<file path="config.mk">
export PLATFORM = ihp-sg13g2
export DESIGN_NAME = id_stage_riscv
export DESIGN_NICKNAME = d
export VERILOG_FILES = /design/src/rtl/riscv_pkg.sv /design/src/rtl/regfile_riscv.sv /design/src/rtl/id_stage_riscv.sv
export SDC_FILE = /design/constraint.sdc
export NUM_CORES = 2
export LEC_CHECK = 0
export ABC_AREA = 1
export CORE_MARGIN = 25
export CORE_UTILIZATION = 60
export DETAILED_ROUTE_END_ITERATION = 12
export DONT_BUFFER_PORTS = 1
export PLACE_DENSITY = 0.79
export SLEW_MARGIN = 15
export SYNTH_ARGS = -nofsm -noshare
export SYNTH_HDL_FRONTEND = slang
export SYNTH_SLANG_ARGS = --single-unit
</file>
<file path="constraint.sdc">
create_clock -name clk -period 27.5 [get_ports clk]
set_input_delay 1.375 -clock clk [delete_from_list [all_inputs] [get_ports clk]]
set_output_delay 1.375 -clock clk [all_outputs]
set_load 0.005 [all_outputs]
</file>
<file path="src/rtl/riscv_pkg.sv">
// riscv_pkg: shared RV32I decode constants for the decode/operand stage.
package riscv_pkg;

    localparam int unsigned XLEN_DEFAULT = 32;
    localparam int unsigned NREG_DEFAULT = 32;
    localparam int unsigned REG_AW       = 5;

    localparam logic [6:0] OPC_OP    = 7'b0110011;
    localparam logic [6:0] OPC_OPIMM = 7'b0010011;

    typedef enum logic [2:0] {
        F3_ADD  = 3'b000,
        F3_SLL  = 3'b001,
        F3_SLT  = 3'b010,
        F3_SLTU = 3'b011,
        F3_XOR  = 3'b100,
        F3_SR   = 3'b101,
        F3_OR   = 3'b110,
        F3_AND  = 3'b111
    } func3_e;

endpackage

</file>
<file path="src/rtl/regfile_riscv.sv">
// regfile_riscv: 2-read / 1-write register file, x0 hardwired to zero.
// Optional same-cycle write-to-read forwarding under `RV_WB_BYPASS_EN.
module regfile_riscv
    import riscv_pkg::*;
#(
    parameter int unsigned XLEN = XLEN_DEFAULT,
    parameter int unsigned NREG = NREG_DEFAULT
) (
    input  logic              clk,
    input  logic              rst,
    input  logic [REG_AW-1:0] i_raddr1,
    input  logic [REG_AW-1:0] i_raddr2,
    output logic [XLEN-1:0]   o_rdata1,
    output logic [XLEN-1:0]   o_rdata2,
    input  logic              i_we,
    input  logic [REG_AW-1:0] i_waddr,
    input  logic [XLEN-1:0]   i_wdata
);

    logic [XLEN-1:0] r_regs [NREG];
    logic            w_wr;

    assign w_wr = i_we && (i_waddr != '0);

    // Architectural state; reset clears everything and drops a same-cycle write.
    always_ff @(posedge clk or posedge rst) begin
        if (rst) begin
            for (int i = 0; i < int'(NREG); i++) begin
                r_regs[i] <= '0;
            end
        end else if (w_wr) begin
            r_regs[i_waddr] <= i_wdata;
        end
    end

    // Read port 1, x0 forced to zero.
    always_comb begin
        o_rdata1 = '0;
        if (i_raddr1 != '0) begin
            o_rdata1 = r_regs[i_raddr1];
        end
`ifdef RV_WB_BYPASS_EN
        if (w_wr && (i_waddr == i_raddr1)) begin
            o_rdata1 = i_wdata;
        end
`endif
    end

    // Read port 2, x0 forced to zero.
    always_comb begin
        o_rdata2 = '0;
        if (i_raddr2 != '0) begin
            o_rdata2 = r_regs[i_raddr2];
        end
`ifdef RV_WB_BYPASS_EN
        if (w_wr && (i_waddr == i_raddr2)) begin
            o_rdata2 = i_wdata;
        end
`endif
    end

endmodule

</file>
<file path="src/rtl/id_stage_riscv.sv">
// id_stage_riscv: RV32I OP / OP-IMM decode, operand read and ALU bundle register.
// Config macro: RV_WB_BYPASS_EN enables same-cycle writeback forwarding in regfile_riscv.
module id_stage_riscv
    import riscv_pkg::*;
#(
    parameter int unsigned XLEN = XLEN_DEFAULT,
    parameter int unsigned NREG = NREG_DEFAULT
) (
    input  logic              clk,
    input  logic              rst,
    input  logic              instr_valid,
    input  logic [31:0]       instr,
    output logic              instr_ready,
    input  logic              wb_en,
    input  logic [REG_AW-1:0] wb_rd,
    input  logic [XLEN-1:0]   wb_data,
    output logic              alu_valid,
    input  logic              alu_ready,
    output logic [XLEN-1:0]   in1,
    output logic [XLEN-1:0]   in2,
    output logic [2:0]        func3,
    output logic              opequal,
    output logic [REG_AW-1:0] rd,
    output logic              illegal
);

    logic [6:0]        w_opcode;
    logic [2:0]        w_func3;
    logic [REG_AW-1:0] w_rs1;
    logic [REG_AW-1:0] w_rs2;
    logic [REG_AW-1:0] w_rd;
    logic              w_is_op;
    logic              w_is_opimm;
    logic              w_legal;
    logic              w_acc;
    logic [XLEN-1:0]   w_rdata1;
    logic [XLEN-1:0]   w_rdata2;
    logic [XLEN-1:0]   w_imm;
    logic [XLEN-1:0]   w_in2;
    logic              w_opequal;

    logic              r_alu_valid;
    logic [XLEN-1:0]   r_in1;
    logic [XLEN-1:0]   r_in2;
    logic [2:0]        r_func3;
    logic              r_opequal;
    logic [REG_AW-1:0] r_rd;
    logic              r_illegal;

    assign w_opcode   = instr[6:0];
    assign w_rd       = instr[11:7];
    assign w_func3    = instr[14:12];
    assign w_rs1      = instr[19:15];
    assign w_rs2      = instr[24:20];
    assign w_is_op    = (w_opcode == OPC_OP);
    assign w_is_opimm = (w_opcode == OPC_OPIMM);
    assign w_legal    = w_is_op || w_is_opimm;

    // Single pipeline register: accept whenever the slot is empty or being drained.
    assign instr_ready = !r_alu_valid || alu_ready;
    assign w_acc       = instr_valid && instr_ready;

    regfile_riscv #(
        .XLEN (XLEN),
        .NREG (NREG)
    ) u_regfile (
        .clk      (clk),
        .rst      (rst),
        .i_raddr1 (w_rs1),
        .i_raddr2 (w_rs2),
        .o_rdata1 (w_rdata1),
        .o_rdata2 (w_rdata2),
        .i_we     (wb_en),
        .i_waddr  (wb_rd),
        .i_wdata  (wb_data)
    );

    // Operand 2 source and SUB/SRA select; ADDI and friends never raise opequal.
    always_comb begin
        w_imm     = {{(XLEN-12){instr[31]}}, instr[31:20]};
        w_in2     = w_imm;
        w_opequal = 1'b0;
        if (w_is_op) begin
            w_in2     = w_rdata2;
            w_opequal = instr[30];
        end else if (w_func3 == F3_SR) begin
            w_opequal = instr[30];
        end
    end

    // Bundle register, valid flag and one-cycle illegal-opcode pulse.
    always_ff @(posedge clk or posedge rst) begin
        if (rst) begin
            r_alu_valid <= 1'b0;
            r_in1       <= '0;
            r_in2       <= '0;
            r_func3     <= '0;
            r_opequal   <= 1'b0;
            r_rd        <= '0;
            r_illegal   <= 1'b0;
        end else begin
            r_illegal <= w_acc && !w_legal;
            if (w_acc && w_legal) begin
                r_alu_valid <= 1'b1;
                r_in1       <= w_rdata1;
                r_in2       <= w_in2;
                r_func3     <= w_func3;
                r_opequal   <= w_opequal;
                r_rd        <= w_rd;
            end else if (alu_ready) begin
                r_alu_valid <= 1'b0;
            end
        end
    end

    assign alu_valid = r_alu_valid;
    assign in1       = r_in1;
    assign in2       = r_in2;
    assign func3     = r_func3;
    assign opequal   = r_opequal;
    assign rd        = r_rd;
    assign illegal   = r_illegal;

endmodule
</file>
* Word-level counts from Yosys, hierarchy flattened
Index checks and enable logic that the tools add are counted.
** Word-level totals
- Register bits :: 1099
- Output and inout port bits :: 76
- Input port bits :: 74
- Word-level logic and storage cells :: 78
** Cells by class
- Order comparisons :: 4
- Eq/ne operators :: 3
- Bitwise operators :: 3
- Multiplexer cells :: 16
- Reduce and logical (&&, ||, !) cells :: 13
** Operators by type and width (count)
- 1024-bit bitwise mux :: 1
- 32-bit binary-select mux with 5-bit select :: 2
- 32-bit 2-to-1 mux :: 8
- 32-bit demux with 5-bit select :: 1
- 6-bit >= comparator (second input constant) :: 3
- 5-bit inverter with 6-bit output :: 3
- 5-bit nonzero test :: 3
- 7-bit by 5-bit equality test with 1-bit output (second input constant) :: 1
- 7-bit by 6-bit equality test with 1-bit output (second input constant) :: 1
- 6-bit by 1-bit < comparator with 1-bit output (second input constant) :: 1
- 1-bit logical AND :: 5
- 1-bit 2-to-1 mux :: 4
- 3-bit equality test (second input constant) :: 1
- 1-bit logical NOT :: 2
- 1-bit logical OR :: 2
- 2-bit nonzero test :: 1

* Depth between registers and ports, before layout
- Depth after elaboration :: 6
- Mapped depth :: 14
- Mapped depth without buffers :: 11

* Modules after synthesis
From an unflattened synthesis, not the netlist that was laid out.
** Second synthesis, totals
- Cell total of the unflattened synthesis :: 8207
- Area total of the unflattened synthesis :: 116724.5 um2
** Modules (own cells, without submodules)
- regfile_riscv :: cells each 7834, seq. area each 48596.9 um2, instances 1, area an instance 110649.9 um2
- id_stage_riscv :: cells each 373, seq. area each 3674.2 um2, instances 1, area an instance 6074.6 um2

* Worst setup path before layout
Ideal clock, no wire load.
- Path type :: input to output
- Start point :: in alu_ready
- End point :: out instr_ready
- Slack :: 24653 ps
- Data arrival time :: 1472 ps
- Stages on the path :: 1
- Path buffers :: 0
- Required time :: 26125 ps
- Path through :: nand2b_1
** On the way
- Word-level cells in the longest chain between the ends :: 1
** RTL lines
- start: declaration :: RTL line id_stage_riscv.sv:18 : input logic alu_ready,
- 1-bit logical OR :: RTL line id_stage_riscv.sv:60 : assign instr_ready = !r_alu_valid || alu_ready;
- end: declaration :: RTL line id_stage_riscv.sv:13 : output logic instr_ready,
Every way passes these cells.

* Worst setup path in the final report
- Start point :: in instr[17]
- End point :: reg r_in1[25] (netlist: in1[25])
** On the way
- Word-level cells in the longest chain between the ends :: 5
- Elaborated cells on any way between the ends :: 6
- Those cells by class :: mux (4); bitwise (1); reduce/logical (1)
** RTL lines
- start: declaration :: RTL line id_stage_riscv.sv:12 : input logic [31:0] instr,
- 5-bit inverter with 6-bit output (not written as such) :: RTL line regfile_riscv.sv:40 : o_rdata1 = r_regs[i_raddr1];
- 32-bit binary-select mux with 5-bit select :: RTL line regfile_riscv.sv:40
- 32-bit 2-to-1 mux (not written as such) (2 in series) :: RTL line regfile_riscv.sv:40
- 32-bit 2-to-1 mux * :: RTL line regfile_riscv.sv:39 : if (i_raddr1 != '0) begin
- end signal: assignment :: RTL line id_stage_riscv.sv:105 : r_in1 <= w_rdata1;
- end: declaration :: RTL line id_stage_riscv.sv:43 : logic [XLEN-1:0] r_in1;
Mark *: on every way between the ends. The rest lies on a longest branch, timed or not. The select of a mux whose other input is x is not followed.
A chain may end at the register's enable or synchronous reset.

==> impl_metrics.py <==
metrics = {
    "global_routing": {
        "first_global_vias": 54900,
        "grtUsageTotal": 0.162,
        "grt_pass1_wl_mm": 433,
        "grt_max_degree": 377,
        "antenna_found_initial": 2,
        "overflow": 0,
    },
    "floorplanning": {
        "die_w_um": 477,
        "die_height_um": 477,
        "num_tap_cells": 0,
        "core_mm2": 0.180,
        "rows": 112,
        "die-area_mm2": 0.227,
        "io_pins": 150,
        "initial_core_util": 0.606,
    },
    "synth": {
        "netlist_top_cells_area": "dfrbpq_1 48%, o21ai_1 14%, nand2_1 13%, a21oi_1 6.4%, buf_4 4.0%",
        "seq_area_frac_synth": 0.479,
        "synth-seq-cells": 1067,
        "yosysTopAreaCell": "dfrbpq_1",
        "synth_comb_area_leader": "compound AO/OA/AOI/OAI gates",
        "ys_warn_count": 1,
        "synth_cell_types": 28,
        "yosysTopAreaCellShare": 0.479,
        "synth_area_mm2": 0.109,
        "syn_nets": 7634,
        "synthMuxAreaShare": 0.00133,
        "synth_compound_area_frac": 0.236,
        "synth-simple-area-share": 0.173,
        "post_synth.cell_area_avg_um2": 14.4,
        "netlist_instances": 7560,
        "synth_xor_area_frac": 0,
    },
    "timing": {
        "final.setup.worst_slack_ns": 23.79,
        "max_slew_margin": 0.546,
        "fin_hold_ws_ns": 0.284,
        "finalMaxSlewViolations": 0,
        "tightest_slew_ns": 1.14,
        "rsz0062_at_grt": "false",
        "hold_viol_final": 0,
        "fin_crit_sh": 0.135,
        "layout_min_cycle_time_ns": 3.71,
        "finalSetupViolations": 0,
        "drv_fanout": 1,
        "skew_ns": 0.0144,
        "fmax_ghz": 0.270,
        "finalSetupTns_ns": 0,
    },
    "place": {
        "pre_cts_ws_ns": 22.98,
        "dpl-instance-area_mm2": 0.107,
        "hpwl_mm": 213,
        "placed_cells": 7749,
        "portBuffers": 0,
        "routabilityCongestion": 0.589,
    },
    "route": {
        "vias_per_cell": 7.53,
        "totalWireLength_mm": 297,
        "drt.antenna.violating_nets": 0,
        "initialDrtViolationCount": 5876,
        "vias": 59800,
        "drtPass1Iterations": 5,
        "routedWlPerCell_um": 37.5,
        "drc": 0,
    },
    "cells_and_area": {
        "post-route-util": 0.639,
        "drive_gt1_frac": 0.0291,
        "n_antenna_cell": 0,
        "layout.cells.non_filler": 7939,
        "fin_area_mm2": 0.115,
        "synthToLayoutAreaGrowth_pct": 5.48,
        "nets": 8008,
    },
    "clock_tree": {
        "postCtsSetupRepairBufs": 0,
        "cts_buffers": 183,
        "cts_resized": 0,
        "cts-htree-levels": 5,
        "clkLatencyLatePin_ns": 0.42,
        "cts.clk_slew.worst_paths_ns": 0.02,
        "clockBufferDepth": 4,
        "cts_hold_buf": 0,
        "cts_root_buffer": "buf_16",
        "cts.sinks": 1067,
        "cts_tree": "done",
    },
    "setup_path": {
        "cp_num_buf_inv": 2,
        "cp_max_fo": 224,
        "crit_required_ns": 27.78,
        "cp.arrival_ns": 3.99,
        "startpoint_type": "input port",
        "crit_type": "input port to register",
        "r2r_setup_slack_ns": 24.82,
        "cp_top_family": "simple AND/OR/NAND/NOR gates",
        "path_cells": "nor2_2, inv_1, nor3_1, nor2_1, buf_1, nand3_1, nand2_1",
        "crit_slowest_cell": "nor2_1",
        "slowest_delay_ns": 0.86,
        "end_kind": "register",
    },
    "hold_path": {
        "hp-class": "register to register",
    },
    "power": {
        "p_leak_nw": 4760,
        "power_density_mw_per_mm2": 39.8,
        "p_total_mw": 4.58,
        "max-vdd-ir-drop_mv": 3.36,
    },
    "status": {
        "violations": "fanout limit",
        "status": "finished, violations left",
    },
    "run": {
        "maxCapViolations": 0,
    },
}
## registers in the layout, indices dropped and copies added (netlist names)
signal	cells
alu_valid	1
func3	3
illegal	1
in1	32
in2	32
opequal	1
rd	5
u_regfile.r_regs	992
## tightest hold or removal path: cells and delay by family, from the launching register on
family / cells / cell delay (ns)
and+or+nand+nor: 1 / 0.04
AOI/OAI and AO/OA: 1 / 0.04
DFF: 1 / 0.17
## synthesized netlist by cell type
| cell | count |
|---|---|
| a21oi_1 | 772 |
| a22oi_1 | 287 |
| nor2_2 | 5 |
| o21ai_1 | 1710 |
| nand2_2 | 15 |
| nand2_1 | 1894 |
| inv_1 | 483 |
| nor3_2 | 8 |
| nand4_1 | 6 |
| inv_4 | 5 |
| and2_1 | 1 |
| a21o_1 | 3 |
| nor3_1 | 64 |
| nor2_1 | 121 |
| nand3b_1 | 1 |
| a221oi_1 | 6 |
| nor2b_1 | 7 |
| buf_8 | 64 |
| buf_2 | 206 |
| nand3_1 | 276 |
| nand2b_1 | 79 |
| inv_2 | 8 |
| mux2_1 | 8 |
| buf_1 | 153 |
| buf_16 | 11 |
| buf_4 | 299 |
| dfrbpq_1 | 1067 |
| and3_1 | 1 |
## cell type report
type	instances	area [um2]
Fill cell	9033	65100
Multi-Input combinational cell	5264	44800
Clock buffer	190	8620
Inverter	496	2740
Timing Repair Buffer	922	6690
Sequential cell	1067	52300
## final timing paths
| kind | startpoint | endpoint | cells after the start |
|---|---|---|---|
| worst max-delay path | instr[17] | in1[25]$_DFFE_PP0P_ | 7 |
| worst min-delay path | u_regfile.r_regs[586]$_DFFE_PP0P_ | u_regfile.r_regs[586]$_DFFE_PP0P_ | 2 |
| worst max register to register | alu_valid$_DFFE_PP0P_ | in1[25]$_DFFE_PP0P_ | 8 |
| worst min register to register | u_regfile.r_regs[586]$_DFFE_PP0P_ | u_regfile.r_regs[586]$_DFFE_PP0P_ | 2 |
| max in group asynchronous | rst | u_regfile.r_regs[59]$_DFFE_PP0P_ | 10 |
| min in group asynchronous | rst | u_regfile.r_regs[643]$_DFFE_PP0P_ | 1 |
## placed cells by master (no fill, tap or decap), drive strengths merged
master  instances
nor3           72
nand3         276
nand4           6
dfrbpq       1067
and3            1
nor2b           7
a21oi         772
buf          1112
a21o            3
a221oi          6
o21ai        1710
inv           496
and2            1
mux2            8
nand2        1909
nand2b         79
nor2          126
nand3b          1
a22oi         287
## cell families after synthesis
group / after synthesis
flip-flops: 1067
AND/OR/NAND/NOR: 2478
multiplexers: 8
buffers and inverters: 1229
AO/OA/AOI/OAI: 2778
## layer usage
metal | part of all wire | GRT usage | routed length [um] | up-vias
Metal1 | - | - | - | 26900
Metal2 | 0.42 | 0.366 | 125000 | 28400
Metal3 | 0.46 | 0.270 | 137000 | 4282
Metal4 | 0.11 | 0.0185 | 32200 | 230
Metal5 | 0.012 | 0.00417 | 3600 | -
## power breakdown
group / internal [mW] / switching, mW / total, mW
Combinational: 0.163 / 0.290 / 0.454
Clock: 1.01 / 0.504 / 1.51
Sequential: 2.47 / 0.142 / 2.62
Total: 3.64 / 0.936 / 4.58
(Power assumes the default switching activity.)
